## config.mk

```make
export PLATFORM = asap7
export DESIGN_NAME = rr_arb_mux_flat
export DESIGN_NICKNAME = d
export VERILOG_FILES = /design/src/rtl/rr_arb_mux_if.sv /design/src/rtl/rr_arb_mux.sv /design/src/flat_wrapper.sv
export SDC_FILE = /design/constraint.sdc
export NUM_CORES = 1
export LEC_CHECK = 0
export ABC_AREA = 0
export BUFFER_PORTS_ARGS = -buffer_cell BUFx2_ASAP7_75t_R
export CORE_MARGIN = 3
export CORE_UTILIZATION = 30
export CORNER = TC
export DETAILED_ROUTE_END_ITERATION = 10
export PLACE_DENSITY_LB_ADDON = 0.05
export RECOVER_POWER = 100
export SLEW_MARGIN = 20
export SYNTH_ARGS = -nofsm -noshare
export SYNTH_HDL_FRONTEND = slang
export SYNTH_SLANG_ARGS = --single-unit
```

## constraint.sdc

```tcl
# times in ps, capacitances in fF
create_clock -name clock -period 400 [get_ports clock]
set_input_delay 120 -clock clock [delete_from_list [all_inputs] [get_ports clock]]
set_output_delay 120 -clock clock [all_outputs]
set_load 1 [all_outputs]
```

## src/rtl/rr_arb_mux_if.sv

```systemverilog
// rr_arb_mux_if: valid/ready bundle between CH producers and one registered
// consumer port of rr_arb_mux.
//   in_data   CH*WIDTH  channel i in bits [i*WIDTH +: WIDTH]
//   in_valid  CH        channel i presents a beat
//   in_ready  CH        channel i beat accepted this cycle
//   in_last   CH        last beat of a packet (only with RR_ARB_LOCK_EN)
//   out_data  WIDTH     registered selected data
//   out_ch    SELW      registered source channel index
//   out_valid 1         output register holds a beat
//   out_ready 1         consumer takes the output beat this cycle
// Modports: master = producer/consumer side, slave = arbiter side.
interface rr_arb_mux_if #(
  parameter int WIDTH = 5,
  parameter int CH    = 4,
  parameter int SELW  = 2
);
  logic [CH*WIDTH-1:0] in_data;
  logic [CH-1:0]       in_valid;
  logic [CH-1:0]       in_ready;
`ifdef RR_ARB_LOCK_EN
  logic [CH-1:0]       in_last;
`endif
  logic [WIDTH-1:0]    out_data;
  logic [SELW-1:0]     out_ch;
  logic                out_valid;
  logic                out_ready;

`ifdef RR_ARB_LOCK_EN
  modport master (output in_data, in_valid, in_last, out_ready,
                  input  in_ready, out_data, out_ch, out_valid);
  modport slave  (input  in_data, in_valid, in_last, out_ready,
                  output in_ready, out_data, out_ch, out_valid);
`else
  modport master (output in_data, in_valid, out_ready,
                  input  in_ready, out_data, out_ch, out_valid);
  modport slave  (input  in_data, in_valid, out_ready,
                  output in_ready, out_data, out_ch, out_valid);
`endif
endinterface

```

## src/rtl/rr_arb_mux.sv

```systemverilog
// rr_arb_mux: round-robin arbiter muxing CH valid/ready channels of WIDTH
// bits onto one registered output (latency 1, one beat per cycle).
// Ports:
//   clock  rising-edge clock
//   reset  synchronous, active-high
//   bus    rr_arb_mux_if.slave (channel inputs, registered output)
// Optional: define RR_ARB_LOCK_EN to add in_last and hold the grant on one
// channel until the last beat of its packet has transferred.
module rr_arb_mux #(
  parameter int WIDTH = 5,
  parameter int CH    = 4,
  parameter int SELW  = 2
) (
  input  logic        clock,
  input  logic        reset,
  rr_arb_mux_if.slave bus
);

  logic [SELW-1:0]  ptr;
  logic             load;
  logic [CH-1:0]    grant;
  logic             gnt_any;
  logic [SELW-1:0]  gnt_idx;
  logic [SELW-1:0]  gnt_next;
  logic [WIDTH-1:0] gnt_data;
  logic [SELW-1:0]  cidx;
  int               cand;

`ifdef RR_ARB_LOCK_EN
  logic             lock;
  logic [SELW-1:0]  lock_ch;
`endif

  // Output register can take a beat when empty or being drained this cycle.
  assign load = ~bus.out_valid | bus.out_ready;

  // First valid channel at or after ptr wins; while locked the search is
  // pinned to lock_ch so no other channel can slip in.
  always_comb begin
    grant    = '0;
    gnt_any  = 1'b0;
    gnt_idx  = '0;
    gnt_data = '0;
    cand     = 0;
    cidx     = '0;
    for (int k = 0; k < CH; k++) begin
      cand = (int'(ptr) + k) % CH;
      cidx = SELW'(cand);
`ifdef RR_ARB_LOCK_EN
      if (lock) cidx = lock_ch;
`endif
      if (!gnt_any && bus.in_valid[cidx]) begin
        gnt_any     = 1'b1;
        grant[cidx] = 1'b1;
        gnt_idx     = cidx;
        gnt_data    = WIDTH'(bus.in_data >> (cidx * WIDTH));
      end
    end
  end

  assign gnt_next     = (gnt_idx == SELW'(CH - 1)) ? '0 : gnt_idx + 1'b1;
  assign bus.in_ready = grant & {CH{load & ~reset}};

  always_ff @(posedge clock) begin
    if (reset) begin
      bus.out_valid <= 1'b0;
      bus.out_data  <= '0;
      bus.out_ch    <= '0;
      ptr           <= '0;
`ifdef RR_ARB_LOCK_EN
      lock          <= 1'b0;
      lock_ch       <= '0;
`endif
    end else if (load) begin
      bus.out_valid <= gnt_any;
      if (gnt_any) begin
        bus.out_data <= gnt_data;
        bus.out_ch   <= gnt_idx;
`ifdef RR_ARB_LOCK_EN
        // Priority only rotates once a whole packet has gone through.
        if (bus.in_last[gnt_idx]) begin
          lock <= 1'b0;
          ptr  <= gnt_next;
        end else begin
          lock    <= 1'b1;
          lock_ch <= gnt_idx;
        end
`else
        ptr <= gnt_next;
`endif
      end
    end
  end

endmodule

```

## src/flat_wrapper.sv

```systemverilog
// flat-port wrapper written by rule: the top's interface ports become plain ports
module rr_arb_mux_flat 
#(
  parameter int WIDTH = 5,
  parameter int CH    = 4,
  parameter int SELW  = 2
)
  (clock, reset, bus_in_data, bus_in_valid, bus_out_ready, bus_in_ready, bus_out_data, bus_out_ch, bus_out_valid);
  rr_arb_mux_if #(.WIDTH(WIDTH), .CH(CH), .SELW(SELW)) bus_i ();
  input  logic clock;
  input  logic reset;
  input wire logic [$bits(bus_i.in_data)-1:0] bus_in_data;
  input wire logic [$bits(bus_i.in_valid)-1:0] bus_in_valid;
  input wire logic [$bits(bus_i.out_ready)-1:0] bus_out_ready;
  output wire logic [$bits(bus_i.in_ready)-1:0] bus_in_ready;
  output wire logic [$bits(bus_i.out_data)-1:0] bus_out_data;
  output wire logic [$bits(bus_i.out_ch)-1:0] bus_out_ch;
  output wire logic [$bits(bus_i.out_valid)-1:0] bus_out_valid;
  assign bus_i.in_data = bus_in_data;
  assign bus_i.in_valid = bus_in_valid;
  assign bus_i.out_ready = bus_out_ready;
  assign bus_in_ready = bus_i.in_ready;
  assign bus_out_data = bus_i.out_data;
  assign bus_out_ch = bus_i.out_ch;
  assign bus_out_valid = bus_i.out_valid;
  rr_arb_mux #(.WIDTH(WIDTH), .CH(CH), .SELW(SELW)) u_core (.clock(clock), .reset(reset), .bus(bus_i));
endmodule
```

; ---- Word level (Yosys, flattened, before mapping)
; Index checks and enable logic that the tools add are counted.
[totals]
reg_bits = 10
in_bits = 27
elab_cells = 77
[classes]
n_addsub = 4
bitwise_logic = 8
shifts = 4
n_reduce_logical = 11
multipliers = 4
n_mux = 33
n_eq_ne = 1
n_lt_le_gt_ge = 8
[ops]
columns = operator, count
row1 = 20-bit by 5-bit >> shifter with 5-bit output, 4
row2 = "2-bit by 3-bit multiplier with 5-bit output, second input constant", 4
row3 = 5-bit 2-to-1 mux, 4
row4 = 4-bit 2-to-1 mux, 4
row5 = "2-bit by 3-bit < comparator with 1-bit output, second input constant", 4
row6 = 1-bit 2-to-1 mux, 12
row7 = 4-bit bitwise OR, 3
row8 = 2-bit 2-to-1 mux, 5
row9 = 1-bit binary-select mux with 2-bit select, 4
row10 = 1-bit demux with 2-bit select, 4
row11 = "2-bit by 1-bit >= comparator with 1-bit output, second input constant", 4
row12 = 1-bit logical AND, 7
row13 = "2-bit by 1-bit adder with 2-bit output, second input constant", 2
row14 = "2-bit adder, second input constant", 2
row15 = 4-bit AND, 1
row16 = 1-bit logical NOT, 3
row17 = "2-bit == test, second input constant", 1
row18 = 1-bit NOT, 2
row19 = 2-bit AND reduction, 1
row20 = 1-bit AND, 1
row21 = 1-bit bitwise OR, 1

; ---- Logic depth before layout (Yosys ltp)
; Gate-level depths: netlist (run 1).
[depth]
word_depth = 14
ltp_mapped = 8
depth_no_buf = 6

; ---- Least setup slack after synthesis (run 1)
; No wires, ideal clock.
[synth_path]
path_type = input-to-output
start = input bus_in_valid[2]
end = output bus_in_ready[1]
required_time_ps = 280.0
cell_stages = 5
path_buffers = 1
arrival_time_ps = 232.8
slack_ps = 47.2
path_cell_list = BUFx2 AO21x1 AO21x1 OR3x1 INVx1
[synth_via]
elab_chain_len = 13
word_cells_on_any_way = 25
classes_between = mux (15) / bitwise (4) / reduce/logical (6)
[synth_lines]
columns = item, line_no
row1 = from (decl), flat_wrapper.sv:13  ; input wire logic [$bits(bus_i.in_valid)-1:0] bus_in_valid;
row2 = 1-bit binary-select mux with 2-bit select, rr_arb_mux.sv:52  ; if (!gnt_any && bus.in_valid[cidx]) begin
row3 = 1-bit 2-to-1 mux (implied by the code), rr_arb_mux.sv:52
row4 = 1-bit 2-to-1 mux, rr_arb_mux.sv:52
row5 = 1-bit logical NOT, rr_arb_mux.sv:52
row6 = 1-bit logical AND, rr_arb_mux.sv:52
row7 = 1-bit 2-to-1 mux, rr_arb_mux.sv:52
row8 = 1-bit logical NOT, rr_arb_mux.sv:52
row9 = 1-bit logical AND, rr_arb_mux.sv:52
row10 = 1-bit 2-to-1 mux, rr_arb_mux.sv:52
row11 = 1-bit logical NOT, rr_arb_mux.sv:52
row12 = 1-bit logical AND, rr_arb_mux.sv:52
row13 = 4-bit 2-to-1 mux (*), rr_arb_mux.sv:52
row14 = 4-bit AND (*), rr_arb_mux.sv:62  ; assign bus.in_ready = grant & {CH{load & ~reset}};
row15 = to (decl), flat_wrapper.sv:15  ; output wire logic [$bits(bus_i.in_ready)-1:0] bus_in_ready;
; Mark *: on every way between the ends. The rest lies on a longest branch, timed or not. The select of a mux whose other input is x is not followed.

; ---- Worst setup path after layout (run 1)
[layout_path]
start = input bus_in_valid[0]
end = output bus_in_ready[3]
; The elaborated chain is that of the path after synthesis.

==> flow_summary_export.csv, run 1 <==
group,metric,value,unit
die,floorplan.core_area,68.7,um^2
sta,setup_violations,0,
synthesis,post_synth_num_cell_types,31,
placement,io_buffers,38,
synthesis,synth_top_cell_by_area,"DFFHQNx1",
min_path,hp-class,"flop to flop",
synthesis,synth.top_cells.by_count,"AND2x2, AO21x1, OA21x2, INVx1, NAND2x1",
clock_network,clock_insertion_delay_at_the_later_pin_of_the_skew_report,39,ps
global_route,number_of_global_route_vias_before_repair,1841,
job,drv_cap,0,
critical_path,worstSetupPathType,"input port to primary output",
cells_and_area,final_cell_area,25.5,um^2
placement,detailed_place.area,25.4,um^2
sta,timing.final.crit_period,386,ps
placement,place_congestion,0.528,
synthesis,synth-warning-count,1,
sta,worst_hold_slack,70.4,ps
critical_path,worst-r2r-cell-count,7,
drt,wire_per_inst,1.95,um
clock_network,clock-sinks,10,
global_route,largest_net_degree_at_the_start_of_global_routing,35,
sta,timing.setup.tns,0,ps
critical_path,critical_path_required,280,ps
critical_path,launching_point_of_the_worst_reg2reg_path,"u_core.ptr[0]",
die,initial_core_util,31.8,%
critical_path,worst_ep_arrival_time,266,ps
placement,dpl.hpwl,475,um
clock_network,number_of_buffers_added_to_fix_hold_violations_after_cts,0,
sta,grt_setup_unrepaired,"false",
clock_network,cts_max_level,1,
critical_path,ff2ff_setup_slack,72,ps
clock_network,clk_path_buf_depth,2,
cells_and_area,layout-area-overhead-vs-synth,16.7,%
critical_path,critical_path.max_fanout,7,
synthesis,yosys.cell_count.top_type,"AND2x2",
min_path,hold_depth,2,
die,die-width,14.5,um
clock_network,tritoncts,"built",
global_route,overall_fraction_of_global_route_tracks_in_use,3.25,%
min_path,min_delay_worst_endpoint,"u_core.bus.out_ch[0]",
cells_and_area,layout.nets,266,
clock_network,clock_root_buffer,"BUFx2",
synthesis,mappedNetlistNets,229,
clock_network,cts.reportedPaths.clkPinSlew,18,ps
die,die_area,211,um^2
sta,fin_crit_sh,96.6,%
synthesis,synth_top_flop_cell,"DFFHQNx1",
synthesis,synth-seq-area-share,13.3,%
sta,max_slew.worst_pin.slew,109,ps
clock_network,cts_inserted_buffers,3,
synthesis,synth_cells,202,
drt,antenna_violating_nets_post_route,0,
power,peakVddDrop,0.00116,V
critical_path,cp_startpoint_kind,"input port",
power,power_density,5730,nW/um^2
cells_and_area,share_of_post_route_cells_with_drive_strength_above_1,55.3,%
status,status,"finished, final reports clean",
drt,drt_pre_antenna_iters,2,
sta,max-slew-margin-rel,66.0,%
drt,dr_total_vias,1854,
drt,route.detailed.vias_per_inst,6.24,
global_route,globalRoute.totalOverflow,0,
cells_and_area,n_antenna_cell,0,
synthesis,syn_area,21.9,um^2
synthesis,async_flop_share,0,%
critical_path,terminus_of_the_critical_flop_to_flop_path,"u_core.bus.out_data[3]",
global_route,grt_first_pass_wirelength,890,um
sta,clock_skew,2.04,ps
cells_and_area,fillCellCount,372,
clock_network,post_cts_resized,0,
synthesis,synth_largest_type_area_fraction,13.3,%
sta,final-hold-violation-count,0,
die,fp-row-count,30,
power,p_leak,21.4,nW
die,boundaryPins,39,
die,chipHeight,14.5,um
clock_network,cts_setup_buffers,0,
synthesis,ys_ff_latch,10,
critical_path,worstSetupEndpointType,"primary output",
drt,finalWirelength,580,um
drt,remaining_drc_errors,0,
sta,final-max-slew-violation-count,0,
synthesis,netlist_top_cells_area,"DFFHQNx1, AND2x2, AO21x1, OA21x2, NAND2x1",
sta,max_clock_freq,2.59,GHz
min_path,worstHoldStart,"u_core.bus.out_ch[0]",
drt,dr.first_iter.drc_count,41,
synthesis,postSynthAreaPerCell,0.108,um^2
-- metal layers --
| layer | vias up | routed length, um | global-route usage [%] |
|---|---|---|---|
| M2 | 968 | 234 | 6.86 |
| M4 | 28 | 46 | 1.36 |
| M3 | 72 | 236 | 5.42 |
| M7 | - | 0 | 0 |
| M6 | 0 | 0 | 0 |
| M1 | 786 | - | - |
| M5 | 0 | 63 | 2.40 |
-- cell usage in the layout, fill, tap and decap left out --
master    instances
AOI21x1           5
OR3x1             2
AND4x1            2
NOR2x2            1
AND2x2           32
OR2x2             5
AOI211x1          2
INVx2             1
NAND2x1          12
BUFx3             7
INVx1            13
DFFHQNx1         10
BUFx2            43
AO21x2            1
OAI21x1           2
OA21x2           24
BUFx6f            1
AO221x1           1
OA22x2            1
AO21x1           30
NOR2x1            8
AND3x1            8
AND2x4            1
AO31x2            1
OR4x1             4
INVx3             2
OA211x2           7
OA221x2           4
AO32x1            7
-- logic make-up after synthesis --
kind of cell / count (synthesis) / share of synthesized area, %
DFF: 10 / 13.3
buffers and inverters: 32 / 12.3
and+or+nand+nor: 75 / 31.2
AOI/OAI and AO/OA: 85 / 43.1
-- flip-flops by register name, indices dropped and copies added, names as in the netlist --
register              count
u_core.ptr                2
u_core.bus.out_ch         2
u_core.bus.out_data       5
u_core.bus.out_valid      1
-- cell type report --
| cell class | instances | area (um^2) | share of cell area, % |
|---|---|---|---|
| Inverter | 16 | 0.773 | 3.03 |
| Timing Repair Buffer | 48 | 3.67 | 14.4 |
| Sequential cell | 10 | 2.92 | 11.4 |
| Multi-Input combinational cell | 160 | 16.2 | 63.4 |
| Clock buffer | 3 | 0.219 | 0.857 |
| Tap cell | 60 | 1.75 | 6.85 |
-- worst max-delay path, stage by stage --
cell	delay, ps
BUFx2	26
BUFx2	30
AND2x2	24
OAI21x1	12
AND4x1	33
BUFx2	20
-- metrics by stage --
step	util [%]	setup slack (ps)	cells	total power, mW
floorplan	-	47.2	202	0.119
global placement	37.0	15.6	294	0.132
detailed placement	37.0	13.9	294	0.132
CTS	37.3	13.7	297	0.148
global route	37.2	7.06	297	0.153
finish	37.2	13.8	297	0.146
-- worst max path at each step --
stage                                  to  slack (ps)  cells after the start             from
after floorplan           bus_in_ready[1]          47                      5  bus_in_valid[2]
after global placement    bus_in_ready[1]          16                      7  bus_in_valid[0]
after detailed placement  bus_in_ready[1]          14                      7  bus_in_valid[0]
after CTS                 bus_in_ready[1]          14                      7  bus_in_valid[0]
after global routing      bus_in_ready[3]           7                      6  bus_in_valid[0]
final                     bus_in_ready[3]          14                      6  bus_in_valid[0]
-- where the power goes --
group	switching [mW]	internal [mW]	total [mW]	leakage, nW
Clock	0.00933	0.00772	0.0170	0.205
Sequential	0.00303	0.0353	0.0383	2.27
Combinational	0.0428	0.0483	0.0911	18.9
Total	0.0551	0.0912	0.146	21.4
No activity file was read; power rests on OpenSTA's default activity.
==> run 2: changes to the inputs <==
--- a/config.mk
+++ b/config.mk
@@ -10,10 +10,13 @@
 export CORE_MARGIN = 3
 export CORE_UTILIZATION = 30
 export CORNER = TC
+export CTS_CLUSTER_SIZE = 14
 export DETAILED_ROUTE_END_ITERATION = 10
+export MAX_ROUTING_LAYER = M5
 export PLACE_DENSITY_LB_ADDON = 0.05
 export RECOVER_POWER = 100
 export SLEW_MARGIN = 20
 export SYNTH_ARGS = -nofsm -noshare
 export SYNTH_HDL_FRONTEND = slang
 export SYNTH_SLANG_ARGS = --single-unit
+export TNS_END_PERCENT = 5
==> run 2 against run 1 <==
Die area unchanged. Routed wire length fell by 0.52%. Largest power group unchanged. Utilization is 0.17 points higher. Total power is 3.5% higher. Worst hold slack got worse by 0.60 ps. Cell area is 0.46% higher. Fmax grew 0.19%. Register-to-register slack better by 6 ps.
==> flow_summary_export.csv, run 2 (synthesized netlist as in run 1, its figures left out) <==
group,metric,value,unit
cells_and_area,share_of_post_route_cells_with_drive_strength_above_1,55.5,%
clock_network,cts_max_level,1,
die,die_area,211,um^2
drt,wire_per_inst,1.94,um
sta,setup_violations,0,
min_path,min_delay_worst_endpoint,"u_core.bus.out_ch[0]",
clock_network,post_cts_resized,0,
power,p_leak,21.5,nW
critical_path,launching_point_of_the_worst_reg2reg_path,"u_core.ptr[0]",
die,initial_core_util,31.8,%
global_route,largest_net_degree_at_the_start_of_global_routing,35,
cells_and_area,layout-area-overhead-vs-synth,17.3,%
status,status,"finished, final reports clean",
critical_path,worst_ep_arrival_time,266,ps
clock_network,tritoncts,"built",
clock_network,cts_inserted_buffers,3,
min_path,hold_depth,2,
clock_network,clock_insertion_delay_at_the_later_pin_of_the_skew_report,39,ps
drt,remaining_drc_errors,0,
drt,route.detailed.vias_per_inst,6.36,
placement,io_buffers,38,
cells_and_area,layout.nets,266,
critical_path,worst-r2r-cell-count,7,
die,chipHeight,14.5,um
power,power_density,5910,nW/um^2
min_path,worstHoldStart,"u_core.bus.out_ch[0]",
placement,place_congestion,0.567,
drt,dr.first_iter.drc_count,59,
sta,max-slew-margin-rel,66.4,%
sta,worst_hold_slack,69.8,ps
drt,finalWirelength,577,um
drt,drt_pre_antenna_iters,4,
critical_path,critical_path.max_fanout,7,
sta,final-hold-violation-count,0,
drt,routed-wl-m4,43,um
job,drv_cap,0,
critical_path,worstSetupEndpointType,"primary output",
placement,dpl.hpwl,477,um
drt,dr_total_vias,1896,
die,boundaryPins,39,
critical_path,critical_path_required,280,ps
clock_network,clock-sinks,10,
critical_path,terminus_of_the_critical_flop_to_flop_path,"u_core.bus.out_data[3]",
global_route,number_of_global_route_vias_before_repair,1781,
die,die-width,14.5,um
global_route,overall_fraction_of_global_route_tracks_in_use,4.22,%
cells_and_area,largest_register,"u_core.bus.out_data",
sta,final-max-slew-violation-count,0,
clock_network,number_of_buffers_added_to_fix_hold_violations_after_cts,0,
sta,clock_skew,2.34,ps
sta,max_slew.worst_pin.slew,108,ps
sta,fin_crit_sh,96.4,%
global_route,globalRoute.totalOverflow,0,
critical_path,worstSetupPathType,"input port to primary output",
clock_network,cts.reportedPaths.clkPinSlew,21,ps
sta,grt_setup_unrepaired,"false",
cells_and_area,largest_register_ffs,5,
sta,timing.setup.tns,0,ps
cells_and_area,top_regs,"u_core.bus.out_data x5, u_core.bus.out_ch x2, u_core.ptr x2",
cells_and_area,layout.cells.most_common_list,"BUFx2, AND2x2, AO21x1, OA21x2, INVx1",
die,fp-row-count,30,
power,peakVddDrop,0.00109,V
die,floorplan.core_area,68.7,um^2
critical_path,ff2ff_setup_slack,78,ps
drt,antenna_violating_nets_post_route,0,
critical_path,cp_startpoint_kind,"input port",
clock_network,cts_setup_buffers,0,
sta,max_clock_freq,2.59,GHz
sta,timing.final.crit_period,386,ps
min_path,hp-class,"flop to flop",
global_route,grt_first_pass_wirelength,918,um
drt,wl_m2,242,um
cells_and_area,final_common_cell,"BUFx2",
drt,m3_length,252,um
cells_and_area,n_antenna_cell,0,
clock_network,clk_path_buf_depth,2,
clock_network,clock_root_buffer,"BUFx2",
-- run 2: cell types whose count changed in the layout (fill, tap and decap cells not counted), sizes merged --
cell / previous run / this run
BUF: 51 / 52
-- run 2: how the worst max path moves through the flow --
stage                    startpoint              end  slack, ps  cells after the start
finish              bus_in_valid[0]  bus_in_ready[3]         14                      6
global route        bus_in_valid[0]  bus_in_ready[1]          7                      7
CTS                 bus_in_valid[0]  bus_in_ready[1]         13                      7
detailed placement  bus_in_valid[0]  bus_in_ready[1]         13                      7
global placement    bus_in_valid[0]  bus_in_ready[1]         16                      7
floorplan           bus_in_valid[2]  bus_in_ready[1]         47                      5
-- run 2: per-layer routing --
metal  share of wire (%)  vias up  track usage [%]
M6                     0        0                -
M2                    42     1015             7.03
M1                     -      787                -
M5                   6.4        0             1.42
M7                     0        -                -
M4                   7.5       25             1.38
M3                    44       69             6.01
-- run 2: power by group --
group          internal [mW]  leakage (nW)  switching [mW]  total, mW
Sequential            0.0351          2.27         0.00300     0.0382
Combinational         0.0483          18.9          0.0425     0.0908
Clock                 0.0122         0.341          0.0103     0.0225
-- run 2: area by class of cell --
cell class,instances,area (um^2)
fill,413,43.0
multi-input combinational,160,16.2
timing repair buffer,48,3.67
sequential,10,2.92
tap,60,1.75
inverter,16,0.773
clock buffer,4,0.335
-- run 2: critical path, cell delays in order --
cell and delay [ps]:
BUFx2 25, BUFx2 30, AND2x2 24, OAI21x1 12, AND4x1 33, BUFx2 20
-- run 2: stage by stage --
stage	power (mW)	worst slack, ps	cell area (um^2)	std cells	utilization (%)
final	0.152	14.5	25.6	298	37.3
after global routing	0.159	7.09	25.6	298	37.3
after CTS	0.154	13.3	25.7	298	37.5
after detailed placement	0.132	13.4	25.4	294	37.0
after global placement	0.132	15.5	25.4	294	37.0
after floorplan	0.119	47.2	21.9	202	-
==> run 3: changes to the inputs <==
--- a/config.mk
+++ b/config.mk
@@ -8,12 +8,12 @@
 export ABC_AREA = 0
 export BUFFER_PORTS_ARGS = -buffer_cell BUFx2_ASAP7_75t_R
 export CORE_MARGIN = 3
-export CORE_UTILIZATION = 30
+export CORE_UTILIZATION = 55
 export CORNER = TC
 export CTS_CLUSTER_SIZE = 14
 export DETAILED_ROUTE_END_ITERATION = 10
 export MAX_ROUTING_LAYER = M5
-export PLACE_DENSITY_LB_ADDON = 0.05
+export PLACE_DENSITY = 0.82
 export RECOVER_POWER = 100
 export SLEW_MARGIN = 20
 export SYNTH_ARGS = -nofsm -noshare
==> run 3 against run 2 <==
Critical path depth grew 1. Cell area shrank 2.2%. Via count shrank 1.1%. Die area shrank 28%. Sequential share of layout area grew 0.26 points. Combinational power shrank 0.6%. First-iteration DRC count is the same. Final cell count shrank 6.0%. Non-clock buffer count shrank 2. Total power shrank 0.64%. Largest power group unchanged.
==> flow_summary_export.csv, run 3 (synthesized netlist as in run 1, its figures left out) <==
group,metric,value,unit
die,die_area,151,um^2
cells_and_area,n_antenna_cell,0,
critical_path,worstSetupEndpointType,"primary output",
drt,dr_total_vias,1876,
cells_and_area,top_regs,"u_core.bus.out_data x5, u_core.bus.out_ch x2, u_core.ptr x2",
cells_and_area,post_layout_nonfiller_instances,280,
cells_and_area,final_common_cell,"BUFx2",
power,peakVddDrop,0.00174,V
cells_and_area,layout-area-overhead-vs-synth,14.7,%
sta,setup_violations,0,
power,p_leak,21.4,nW
die,initial_core_util,58.8,%
sta,max-slew-margin-rel,69.4,%
drt,antenna_violating_nets_post_route,0,
clock_network,tritoncts,"built",
drt,route.detailed.vias_per_inst,6.70,
placement,place_congestion,0.509,
global_route,overall_fraction_of_global_route_tracks_in_use,5.30,%
sta,clock_skew,2.52,ps
job,drv_cap,0,
critical_path,cp_startpoint_kind,"input port",
global_route,largest_net_degree_at_the_start_of_global_routing,35,
critical_path,critical_path.max_fanout,5,
sta,max_slew.worst_pin.slew,97.8,ps
critical_path,worst-r2r-cell-count,6,
min_path,worstHoldStart,"u_core.bus.out_ch[0]",
power,power_density,6000,nW/um^2
sta,timing.final.crit_period,379,ps
min_path,hold_depth,2,
sta,final-hold-violation-count,0,
sta,final-max-slew-violation-count,0,
cells_and_area,share_of_post_route_cells_with_drive_strength_above_1,55.1,%
min_path,hp-class,"flop to flop",
clock_network,cts.reportedPaths.clkPinSlew,20,ps
critical_path,ff2ff_setup_slack,57,ps
cells_and_area,layout.nets,264,
drt,m3_length,237,um
sta,grt_setup_unrepaired,"false",
clock_network,post_cts_resized,0,
drt,wl_m2,187,um
critical_path,launching_point_of_the_worst_reg2reg_path,"u_core.ptr[0]",
drt,wire_per_inst,1.86,um
clock_network,number_of_buffers_added_to_fix_hold_violations_after_cts,0,
critical_path,critical_path_required,280,ps
clock_network,clock_insertion_delay_at_the_later_pin_of_the_skew_report,39,ps
min_path,min_delay_worst_endpoint,"u_core.bus.out_ch[0]",
cells_and_area,layout.cells.most_common_list,"BUFx2, AND2x2, AO21x1, OA21x2, INVx1",
drt,remaining_drc_errors,0,
sta,worst_hold_slack,70.8,ps
drt,routed-wl-m4,55,um
cells_and_area,largest_register_ffs,5,
die,chipHeight,12.3,um
drt,dr.first_iter.drc_count,59,
sta,timing.setup.tns,0,ps
critical_path,worst_ep_arrival_time,260,ps
global_route,number_of_global_route_vias_before_repair,1752,
clock_network,cts_max_level,1,
die,boundaryPins,39,
drt,drt_pre_antenna_iters,2,
die,fp-row-count,22,
critical_path,worstSetupPathType,"input port to primary output",
critical_path,terminus_of_the_critical_flop_to_flop_path,"u_core.bus.out_data[4]",
clock_network,clk_path_buf_depth,2,
drt,finalWirelength,522,um
die,floorplan.core_area,37.2,um^2
critical_path,beginning_of_the_critical_path,"bus_in_valid[0]",
placement,io_buffers,38,
status,status,"finished, final reports clean",
clock_network,cts_setup_buffers,0,
placement,dpl.hpwl,434,um
global_route,globalRoute.totalOverflow,0,
sta,max_clock_freq,2.64,GHz
cells_and_area,largest_register,"u_core.bus.out_data",
sta,fin_crit_sh,94.9,%
clock_network,clock_root_buffer,"BUFx2",
power,power.total,0.151,mW
clock_network,clock-sinks,10,
placement,place_inst,276,
global_route,grt_first_pass_wirelength,827,um
die,die-width,12.3,um
clock_network,cts_inserted_buffers,3,
## run 3: routing by layer
layer | share of wire, % | up-vias | GRT usage (%)
M4 | 11 | 26 | 1.69
M3 | 45 | 102 | 7.84
M6 | 0 | 0 | -
M5 | 8.0 | 0 | 2.07
M1 | - | 783 | -
M7 | 0 | - | -
M2 | 36 | 965 | 8.23
## run 3: worst max-delay path by stage
stage	to	slack [ps]
5_1_grt	bus_in_ready[1]	14
4_1_cts	bus_in_ready[1]	19
3_5_place_dp	bus_in_ready[1]	19
6_report	bus_in_ready[1]	21
3_3_place_gp	bus_in_ready[1]	22
2_1_floorplan	bus_in_ready[1]	47
## run 3: where the power goes
| part | total (mW) | leakage, nW | internal [mW] | switching (mW) |
|---|---|---|---|---|
| Sequential | 0.0381 | 2.27 | 0.0352 | 0.00291 |
| Combinational | 0.0903 | 18.8 | 0.0478 | 0.0425 |
| Clock | 0.0222 | 0.341 | 0.0122 | 0.00998 |
| Total | 0.151 | 21.4 | 0.0952 | 0.0554 |
## run 3: layout make-up
| class | instances | area (um^2) |
|---|---|---|
| Multi-Input combinational cell | 160 | 16.2 |
| Fill cell | 236 | 12.1 |
| Sequential cell | 10 | 2.92 |
| Timing Repair Buffer | 46 | 3.57 |
| Clock buffer | 4 | 0.335 |
| Tap cell | 44 | 1.28 |
| Inverter | 16 | 0.773 |
## run 3: critical path, cell delays in order
cell     delay, ps
BUFx2           22
NOR2x1          21
OAI21x1         13
AO21x1          26
OR3x1           30
INVx1            9
BUFx2           18
## run 3: through the flow
step                instance area, um^2  setup slack [ps]  util [%]
CTS                                25.2              19.4      67.6
global route                       25.1              14.0      67.4
finish                             25.1              20.5      67.4
floorplan                          21.9              47.2         -
detailed placement                 24.8              19.4      66.7
global placement                   24.8              22.0      66.7
